`config.mk`:
```
export PLATFORM = asap7
export DESIGN_NAME = stable_sample_filter
export DESIGN_NICKNAME = d
export VERILOG_FILES = /design/src/rtl/stable_sample_filter.sv
export SDC_FILE = /design/constraint.sdc
export NUM_CORES = 1
export LEC_CHECK = 0
export ABC_CLOCK_PERIOD_IN_PS = 410
export BUFFER_PORTS_ARGS = -buffer_cell BUFx2_ASAP7_75t_R
export CAP_MARGIN = 20
export CORE_MARGIN = 1
export CORE_UTILIZATION = 55
export CORNER = BC
export DETAILED_ROUTE_END_ITERATION = 12
export GPL_ROUTABILITY_DRIVEN = 0
export HOLD_SLACK_MARGIN = 5.0
export PLACE_DENSITY = 0.79
export SLEW_MARGIN = 20
export SYNTH_ARGS = -nofsm -noshare
export SYNTH_HDL_FRONTEND = slang
export SYNTH_SLANG_ARGS = --single-unit
```
`constraint.sdc`:
```
# times in ps, capacitances in fF
create_clock -name clk -period 410 [get_ports clk]
set_input_delay 20.5 -clock clk [delete_from_list [all_inputs] [get_ports clk]]
set_output_delay 20.5 -clock clk [all_outputs]
set_load 5 [all_outputs]
```
`src/rtl/stable_sample_filter.sv`:
```
// stable_sample_filter
// Debounces a multi-bit bus that may glitch while an upstream carry chain
// ripples. A new value is forwarded to dout only after it has been seen on
// the registered input for STABLE_CYCLES consecutive clocks; each accepted
// change raises upd for one cycle.
//
// Optional build macro GLITCH_COUNT_EN: when defined, a saturating counter of
// rejected transients is built on glitch_cnt (cleared by glitch_clr). When
// undefined, glitch_cnt is tied to zero and glitch_clr is ignored.
module stable_sample_filter #(
    parameter int unsigned WIDTH         = 4,
    parameter int unsigned STABLE_CYCLES = 4,
    parameter int unsigned GCNT_W        = 8
) (
    input  logic              clk,
    input  logic              rst,
    input  logic [WIDTH-1:0]  din,
    input  logic              glitch_clr,
    output logic [WIDTH-1:0]  dout,
    output logic              upd,
    output logic              settling,
    output logic [GCNT_W-1:0] glitch_cnt
);

    localparam int unsigned StabW = $clog2(STABLE_CYCLES + 1);
    localparam logic [StabW-1:0] StabTarget = StabW'(STABLE_CYCLES);

    typedef enum logic {
        StStable,
        StSettling
    } state_e;

    state_e           state_q, state_d;
    logic [WIDTH-1:0] din_q;
    logic [WIDTH-1:0] cand_q, cand_d;
    logic [WIDTH-1:0] dout_q, dout_d;
    logic [StabW-1:0] stab_q, stab_d;
    logic [StabW-1:0] stab_inc;
    logic             upd_q, upd_d;
    logic             glitch_ev;

    // Input register: isolates the FSM from combinational glitches on din.
    always_ff @(posedge clk) begin
        if (rst) begin
            din_q <= '0;
        end else begin
            din_q <= din;
        end
    end

    assign stab_inc = stab_q + 1'b1;

    // Next-state logic: track a candidate value and count how long it holds.
    always_comb begin
        state_d   = state_q;
        cand_d    = cand_q;
        stab_d    = stab_q;
        dout_d    = dout_q;
        upd_d     = 1'b0;
        glitch_ev = 1'b0;

        unique case (state_q)
            StStable: begin
                if (din_q != dout_q) begin
                    cand_d  = din_q;
                    stab_d  = StabW'(1);
                    state_d = StSettling;
                end
            end
            StSettling: begin
                if (din_q == cand_q) begin
                    if (stab_inc == StabTarget) begin
                        dout_d  = cand_q;
                        upd_d   = 1'b1;
                        stab_d  = '0;
                        state_d = StStable;
                    end else begin
                        stab_d = stab_inc;
                    end
                end else begin
                    // Candidate broke before acceptance: a rejected transient.
                    glitch_ev = 1'b1;
                    if (din_q == dout_q) begin
                        stab_d  = '0;
                        state_d = StStable;
                    end else begin
                        cand_d = din_q;
                        stab_d = StabW'(1);
                    end
                end
            end
            default: begin
                state_d = StStable;
                stab_d  = '0;
            end
        endcase
    end

    // State register; reset discards any pending candidate.
    always_ff @(posedge clk) begin
        if (rst) begin
            state_q <= StStable;
            cand_q  <= '0;
            stab_q  <= '0;
            dout_q  <= '0;
            upd_q   <= 1'b0;
        end else begin
            state_q <= state_d;
            cand_q  <= cand_d;
            stab_q  <= stab_d;
            dout_q  <= dout_d;
            upd_q   <= upd_d;
        end
    end

    assign dout     = dout_q;
    assign upd      = upd_q;
    assign settling = (state_q == StSettling);

`ifdef GLITCH_COUNT_EN
    logic [GCNT_W-1:0] gcnt_q, gcnt_d;

    // Glitch counter next state: clear has priority, then saturating increment.
    always_comb begin
        gcnt_d = gcnt_q;
        if (glitch_clr) begin
            gcnt_d = '0;
        end else if (glitch_ev && !(&gcnt_q)) begin
            gcnt_d = gcnt_q + 1'b1;
        end
    end

    // Glitch counter register.
    always_ff @(posedge clk) begin
        if (rst) begin
            gcnt_q <= '0;
        end else begin
            gcnt_q <= gcnt_d;
        end
    end

    assign glitch_cnt = gcnt_q;
`else
    logic unused_glitch;
    assign unused_glitch = glitch_ev ^ glitch_clr;
    assign glitch_cnt    = '0;
`endif

endmodule

```
==> results.yml, run 1 <==
logic_synthesis:
  ys_seq_elements: 17
  synth_fa_ha_area_share_pct: 0
  synth_xor_area_share_pct: 10.9
  ys_warn_count: 1
  yosysSeqAreaShare_pct: 37.6
  synthCells: 96
  synth_compound_area_share_pct: 24.8
  avgSynthCellArea_um2: 0.137
  syn_area_um2: 13.2
  synth_comb_area_leader: "compound AO/OA/AOI/OAI gates"
  synth_simple_gate_area_share_pct: 16.5
  ys_types: 23
min_path:
  hold_class: "input port to register"
detailed_routing:
  wl_per_cell_um: 1.40
  finalWirelength_um: 206
  ant_nets: 0
  first_iter_violations: 66
  first_pass_iters: 3
  vias: 851
  via_per_inst: 5.79
  route.detailed.drc: 0
floorplanning:
  initial_core_util_pct: 59.2
  dieArea_um2: 47.6
  placement_rows: 17
  die_w_um: 6.90
  core_area_um2: 22.3
  io_pins: 21
  fp.dieH_um: 6.90
critical_path:
  cp_slowest_cell: "DFFHQNx1"
  r2r-start: "din_q[3]"
  r2r_end: "cand_q[0]"
  cp-endpoint: "cand_q[0]"
  cp.required_ps: 432
  path_cells: "XOR2x2 -> OR4x1 -> OA211x2 -> AOI211x1"
  path_buf_inv: 0
  r2r_slack_ps: 229
  crit_type: "register to register"
  end_kind: "register"
  cp_max_fo: 7
  crit_cells: 4
  rr_worst_depth: 4
  critPathTopFamily: "flip-flops"
  crit_arrival_ps: 203
  max_stage_delay_ps: 54
  startpoint_type: "register"
  critical_path.startpoint: "din_q[3]"
sta:
  final.period_utilization_pct: 44.2
  min_period_ps: 181
  fmax_mhz: 5510
  fin_skew_ps: 2.23
  setup_ws_ps: 229
  tightest_slew_ps: 76.8
  rsz0062_at_grt: "no"
  drv_slew: 0
  slew_headroom_pct: 76.0
  fin_setup_tns_ps: 0
  setup_violations: 0
  hold_viol_final: 0
final_layout:
  final_cell_mix: "BUFx2, DFFHQNx1, INVx1"
  ff_latch_area_um2: 4.96
  final_common_cell: "BUFx2"
  syn_to_final_growth_pct: 15.2
  multi_input_area_um2: 6.88
  utilization_pct: 68.2
  nNetsFinal: 121
  antenna_cells: 0
  fillCellCount: 115
  drive_gt1_share_pct: 42.5
grt:
  track_usage_pct: 5.73
  gr-total-overflow: 0
  grt_pass1_wl_um: 352
  grt_pass1_vias: 866
  grt_max_degree: 11
job:
  drv_cap: 0
pwr:
  p_leak_uw: 0.00812
  cellPowerDensity_nw_per_um2: 8690
  p_comb_share_pct: 22.0
  p_int_uw: 92.1
  seq_power_share_pct: 53.2
  peakVddDrop_mv: 2.71
  switchingPower_uw: 40.0
  clockPowerShare_pct: 24.9
  switching_share_pct: 30.2
outcome:
  outcome: "finished, final reports clean"
clock_tree:
  clk_pin_slew_ps: 21
  numCtsBuffers: 3
  cts_resized: 0
  clock_latency_ps: 33
  clk_path_buf_depth: 2
  root_buffer: "BUFx2"
  tritoncts: "done"
  cts_num_sinks: 17
  cts.htree.levels: 1
placement:
  hpwl_um: 155
  pre_cts_ws_ps: 226
  io_buffer_count: 11
## power by group through the flow
stage,Clock (µW),Combinational (µW),Sequential [µW]
floorplan,0,26.6,72.0
global route,35.3,30.2,70.5
detailed placement,0,27.8,72.6
global placement,0,27.6,72.5
finish,32.8,29.0,70.2
CTS,33.2,28.9,70.2
## timing repair
item                      CTS  global route
setup buffers               0             0
hold buffers                5             0
hold endpoints to repair   11             0
## flip-flops by register name (all words and copies together), names as in the netlist
name,count
stab_q,3
upd,1
cand_q,4
dout,4
settling,1
din_q,4
## metrics by stage
step | total power, µW | std cells | cell area (µm²) | hold WS, ps
2_1_floorplan | 98.6 | 103 | 13.5 | 22.7
3_3_place_gp | 100 | 138 | 14.6 | 34.3
3_5_place_dp | 100 | 138 | 14.6 | 34.4
5_1_grt | 136 | 147 | 15.2 | 6.48
6_report | 132 | 147 | 15.2 | 8.51
4_1_cts | 132 | 147 | 15.2 | 8.18
## worst min path at each step
stage / slack, ps / depth (start not counted) / to / start
finish: 9 / 3 / din_q[3] / din[3]
global route: 6 / 3 / din_q[3] / din[3]
CTS: 8 / 3 / din_q[3] / din[3]
detailed placement: 34 / 2 / din_q[0] / din[0]
global placement: 34 / 2 / din_q[3] / din[3]
floorplan: 23 / 1 / din_q[0] / din[0]
## worst register-to-register path: stages (launching register included)
cell      delay (ps)
DFFHQNx1          54
XOR2x2            28
OR4x1             40
OA211x2           38
AOI211x1          11
## cells by family (layout without fill, tap and decap cells)
logic type | Yosys count | in the layout
other | 1 | 8
XOR/XNOR | 9 | 9
flip-flops | 17 | 17
buffers and inverters | 23 | 33
AO/OA/AOI/OAI | 23 | 23
AND/OR/NAND/NOR | 23 | 23
## routing by layer
metal | vias to the layer above | part of all wire, % | track usage, % | wire length [µm]
M1 | 357 | - | - | -
M7 | - | 0 | 0 | 0
M4 | 15 | 6.3 | 2.57 | 13
M3 | 39 | 51 | 11.6 | 106
M2 | 440 | 35 | 10.4 | 73
M6 | 0 | 0 | 0 | 0
M5 | 0 | 5.8 | 3.50 | 12
## final cells by class
class                      count  share of cell area, %
clock buffer                   4                   1.92
inverter                      13                   3.74
multi-input combinational     55                   45.3
sequential                    17                   32.6
tap                           34                   6.52
tie                            8                   2.30
timing repair buffer          16                   7.67
## Yosys cell counts (all sizes together)
cell / instances / area [µm²]
AND2: 5 / 0.437
AND3: 3 / 0.262
AND4: 5 / 0.569
AO21: 2 / 0.175
AO221: 2 / 0.292
AO32: 3 / 0.350
AO33: 1 / 0.146
AOI211: 7 / 1.22
AOI221: 2 / 0.408
BUF: 10 / 0.744
DFFHQN: 17 / 4.96
INV: 13 / 0.569
NAND2: 3 / 0.262
NOR2: 2 / 0.175
OA21: 2 / 0.204
OA211: 4 / 0.467
OR2: 3 / 0.262
OR4: 2 / 0.204
TIELO: 1 / 0.0437
XNOR2: 4 / 0.642
XOR2: 5 / 0.802
Power figures use the tool's default switching activity.
==> run 2: changes to the inputs <==
--- a/config.mk
+++ b/config.mk
@@ -5,16 +5,16 @@
 export SDC_FILE = /design/constraint.sdc
 export NUM_CORES = 1
 export LEC_CHECK = 0
-export ABC_CLOCK_PERIOD_IN_PS = 410
+export ABC_CLOCK_PERIOD_IN_PS = 150
 export BUFFER_PORTS_ARGS = -buffer_cell BUFx2_ASAP7_75t_R
 export CAP_MARGIN = 20
 export CORE_MARGIN = 1
-export CORE_UTILIZATION = 55
+export CORE_UTILIZATION = 49
 export CORNER = BC
 export DETAILED_ROUTE_END_ITERATION = 12
 export GPL_ROUTABILITY_DRIVEN = 0
 export HOLD_SLACK_MARGIN = 5.0
-export PLACE_DENSITY = 0.79
+export PLACE_DENSITY = 0.74
 export SLEW_MARGIN = 20
 export SYNTH_ARGS = -nofsm -noshare
 export SYNTH_HDL_FRONTEND = slang
==> constraint.sdc (replaced) <==
# times in ps, capacitances in fF
create_clock -name clk -period 150 [get_ports clk]
set_input_delay 7.5 -clock clk [delete_from_list [all_inputs] [get_ports clk]]
set_output_delay 7.5 -clock clk [all_outputs]
set_load 5 [all_outputs]
==> run 2 against run 1 <==
  * Highest routed layer unchanged
  * Sequential share of layout area is 4.6 points lower
  * Critical path depth stayed put
  * The run now ends with negative setup slack unresolved
  * Final cell count is 20% higher
  * Power grew to 3.3 times the previous value
  * Critical path type unchanged
  * Global-route usage is 0.91 points higher
  * Critical endpoint is now dout[2]
==> results.yml, run 2 (synthesis gave the netlist of run 1 again) <==
grt:
  gr-total-overflow: 0
  grt_max_degree: 11
  track_usage_pct: 6.64
  grt_pass1_vias: 1038
  grt_pass1_wl_um: 435
min_path:
  hold_class: "input port to register"
  hp-start: "din[1]"
  worstHoldPathCells: 4
  hold_path_end: "din_q[1]"
sta:
  fin_setup_tns_ps: -166
  min_period_ps: 168
  setup_violations: 13
  fmax_mhz: 5950
  fin_skew_ps: 3.28
  tightest_slew_ps: 51.5
  hold_viol_final: 0
  setup_ws_ps: -17.9
  drv_slew: 0
  slew_headroom_pct: 83.9
  rsz0062_at_grt: "yes"
  final.period_utilization_pct: 112
final_layout:
  drive_gt1_share_pct: 55.7
  syn_to_final_growth_pct: 35.0
  multi_input_area_um2: 6.90
  utilization_pct: 71.5
  layoutNonFillerInstCount: 176
  final_cell_mix: "BUFx2, BUFx3, DFFHQNx1"
  ff_latch_area_um2: 4.99
  antenna_cells: 0
  final_common_cell: "BUFx2"
  nNetsFinal: 148
  fillCellCount: 125
critical_path:
  cp_max_fo: 6
  end_kind: "register"
  r2r_slack_ps: -18
  crit_arrival_ps: 189
  startpoint_type: "register"
  r2r_end: "dout[2]"
  r2r-start: "din_q[1]"
  cp.required_ps: 171
  rr_worst_depth: 4
  crit_type: "register to register"
detailed_routing:
  vias: 1025
  first_iter_violations: 34
  ant_nets: 0
  route.detailed.drc: 0
  wl_per_cell_um: 1.47
  finalWirelength_um: 259
  first_pass_iters: 4
  via_per_inst: 5.82
clock_tree:
  cts_num_sinks: 17
  cts.htree.levels: 1
  clock_latency_ps: 34
  tritoncts: "done"
  numCtsBuffers: 3
  clk_path_buf_depth: 2
  root_buffer: "BUFx2"
  clk_pin_slew_ps: 24
placement:
  pre_cts_ws_ps: -19.9
  hpwl_um: 196
  place_inst: 158
  io_buffer_count: 11
floorplanning:
  dieArea_um2: 51.7
  die_w_um: 7.19
  initial_core_util_pct: 52.9
  core_area_um2: 24.9
  io_pins: 21
  fp.dieH_um: 7.19
  placement_rows: 18
outcome:
  violations: "negative setup slack"
  outcome: "finished with violations"
pwr:
  peakVddDrop_mv: 10.1
  p_int_uw: 313
  clockPowerShare_pct: 29.7
  seq_power_share_pct: 43.6
  p_leak_uw: 0.0110
  cellPowerDensity_nw_per_um2: 24300
  p_comb_share_pct: 26.7
  switching_share_pct: 27.8
  switchingPower_uw: 121
job:
  drv_cap: 0
==> run 2: changes by cell type in the layout (fill, tap and decap cells not counted), sizes merged <==
cell,previous run,this run
BUF,20,47
==> run 2: worst max-delay path by stage <==
stage,startpoint,endpoint,slack [ps],cells after the start
2_1_floorplan,din_q[2],stab_q[1],-19,4
3_3_place_gp,din_q[0],stab_q[1],-17,5
3_5_place_dp,din_q[0],stab_q[1],-20,5
4_1_cts,din_q[1],dout[0],-17,4
5_1_grt,din_q[1],dout[0],-22,4
6_report,din_q[1],dout[2],-18,4
==> run 2: critical path: stages, from the launching register on <==
cell and delay [ps]:
DFFHQNx2 53, OR2x2 22, AO221x1 24, OR4x2 42, AOI211x1 13
==> run 2: power groups by stage <==
stage | Clock [µW] | Sequential (µW) | Combinational (µW)
6_report | 129 | 189 | 116
5_1_grt | 134 | 190 | 120
4_1_cts | 129 | 189 | 112
3_5_place_dp | 0 | 195 | 103
3_3_place_gp | 0 | 195 | 101
2_1_floorplan | 0 | 197 | 72.6
==> run 2: metrics by stage <==
step | cell area [µm²] | hold WS (ps) | power, µW
2_1_floorplan | 13.5 | 9.65 | 270
3_5_place_dp | 16.3 | 21.7 | 298
5_1_grt | 17.8 | 7.08 | 443
4_1_cts | 17.7 | 7.67 | 430
6_report | 17.8 | 7.93 | 434
3_3_place_gp | 16.3 | 21.3 | 297
==> run 2: metal layers <==
metal	vias to the layer above	global-route usage, %	routed length [µm]
M3	60	14.4	138
M2	538	13.0	87
M4	16	2.46	24
M5	0	2.35	10
M6	0	0	0
M7	-	0	0
M1	411	-	-
==> run 2: timing repair <==
action                                  in CTS  in global routing
endpoints found under the hold margin       12                  0
setup buffers                                3                  1
resized for setup                            1                  0
hold buffers                                10                  0
endpoints found under the setup margin      13                 13
pin swaps                                   10                  3
==> run 2: cell type report <==
class	count	area share, %
sequential	17	28.0
multi-input combinational	55	38.7
inverter	13	3.19
clock buffer	4	2.54
tie	8	1.96
tap	36	5.89
timing repair buffer	43	19.7
==> run 3: changes to the inputs <==
--- a/config.mk
+++ b/config.mk
@@ -14,6 +14,7 @@
 export DETAILED_ROUTE_END_ITERATION = 12
 export GPL_ROUTABILITY_DRIVEN = 0
 export HOLD_SLACK_MARGIN = 5.0
+export MAX_ROUTING_LAYER = M5
 export PLACE_DENSITY = 0.74
 export SLEW_MARGIN = 20
 export SYNTH_ARGS = -nofsm -noshare
==> run 3 against run 2 <==
  * The run still ends with negative setup slack unresolved
  * Final cell count is 0.57% lower
  * Sequential cell count stayed put
  * Clock power is 29% lower
  * Setup slack worse by 0.15 ps
  * Register-to-register slack hardly changed
  * Cell area is 1.3% lower
  * Clock skew is 0.56 ps lower
  * Largest cell class unchanged
  * Highest routed layer unchanged
==> results.yml, run 3 (synthesis gave the netlist of run 1 again) <==
floorplanning:
  io_pins: 21
  core_area_um2: 24.9
  dieArea_um2: 51.7
  placement_rows: 18
  fp.dieH_um: 7.19
  initial_core_util_pct: 52.9
  die_w_um: 7.19
grt:
  grt_pass1_wl_um: 446
  grt_max_degree: 11
  track_usage_pct: 9.10
  grt_pass1_vias: 1025
  gr-total-overflow: 0
detailed_routing:
  vias: 1032
  first_iter_violations: 24
  wl_per_cell_um: 1.52
  first_pass_iters: 4
  finalWirelength_um: 266
  dr.max_layer_used: "M5"
  ant_nets: 0
  via_per_inst: 5.90
  wirelength_m2_um: 98
  wl_m3_um: 137
  route.detailed.drc: 0
  m4WireLength_um: 17
min_path:
  hold_class: "input port to register"
final_layout:
  fillCellCount: 123
  final_cell_mix: "BUFx2, BUFx3, DFFHQNx1"
  ff_latch_area_um2: 4.99
  nNetsFinal: 147
  drive_gt1_share_pct: 56.1
  final_common_cell: "BUFx2"
  syn_to_final_growth_pct: 33.3
  antenna_cells: 0
  multi_input_area_um2: 6.91
critical_path:
  cp.required_ps: 176
  cp_max_fo: 4
  startpoint_type: "register"
  crit_arrival_ps: 194
  end_kind: "register"
  crit_type: "register to register"
sta:
  rsz0062_at_grt: "yes"
  fin_skew_ps: 2.71
  tightest_slew_ps: 50.7
  final.period_utilization_pct: 112
  drv_slew: 0
  setup_ws_ps: -18.1
  slew_headroom_pct: 84.2
  fmax_mhz: 5950
  fin_setup_tns_ps: -155
  setup_violations: 13
  holdWs_ps: 7.68
  min_period_ps: 168
  hold_viol_final: 0
clock_tree:
  root_buffer: "BUFx2"
  cts_num_sinks: 17
  clock_latency_ps: 34
  numCtsBuffers: 3
  tritoncts: "done"
  clk_path_buf_depth: 2
  clk_pin_slew_ps: 23
  cts.htree.levels: 1
pwr:
  cellPowerDensity_nw_per_um2: 22500
  p_leak_uw: 0.0107
  peakVddDrop_mv: 8.03
outcome:
  outcome: "finished with violations"
  violations: "negative setup slack"
job:
  drv_cap: 0
placement:
  io_buffer_count: 11
  hpwl_um: 192
[run 3: cell count changes in the layout (fill, tap and decap cells not counted), sizes merged]
cell / change
BUF: -1
[run 3: final cells by class]
type | instances | share of cell area (%)
multi-input combinational | 55 | 39.3
timing repair buffer | 42 | 19.5
tie | 8 | 1.99
tap | 36 | 5.97
clock buffer | 4 | 1.66
inverter | 13 | 3.23
sequential | 17 | 28.4
[run 3: repair_timing]
item / 4_1_cts / 5_1_grt
pin swaps: 8 / 4
resized for setup: 2 / 0
setup endpoints to repair: 13 / 13
hold buffers: 10 / 0
setup buffers: 1 / 2
hold endpoints to repair: 12 / 0
[run 3: critical path: stages, from the launching register on]
cell and delay (ps):
DFFHQNx1 50, BUFx3 20, XNOR2x2 21, AND4x1 27, AO32x1 20, AO33x2 22
[run 3: worst paths after layout]
| kind | start | end | slack [ps] | cells past startpoint |
|---|---|---|---|---|
| worst max register to register | din_q[0] | stab_q[1] | -18 | 5 |
| worst min-delay path | din[0] | din_q[0] | 8 | 4 |
| worst max-delay path | din_q[0] | stab_q[1] | -18 | 5 |
| worst min register to register | stab_q[2] | stab_q[2] | 45 | 2 |
[run 3: through the flow]
step                util [%]  total power [µW]  setup WS [ps]  cell area, µm²  cells
floorplan                  -               270          -19.1            13.5    103
global placement        65.3               297          -17.6            16.3    158
detailed placement      65.3               298          -19.7            16.3    158
CTS                     69.8               389          -16.7            17.4    173
global route            70.5               405          -21.4            17.6    175
finish                  70.5               395          -18.1            17.6    175
[run 3: per-layer routing]
| layer | vias to the layer above | GRT usage (%) |
|---|---|---|
| M1 | 409 | - |
| M2 | 548 | 13.9 |
| M3 | 59 | 15.1 |
| M4 | 16 | 1.89 |
| M5 | 0 | 3.02 |
| M6 | 0 | - |
| M7 | - | - |
[run 3: where the power goes]
part / switching [µW] / internal, µW / leakage [µW]
combinational: 54.4 / 60.3 / 0.00772
sequential: 9.00 / 180 / 0.00283
clock: 56.0 / 35.7 / 0.000174
total: 119 / 276 / 0.0107
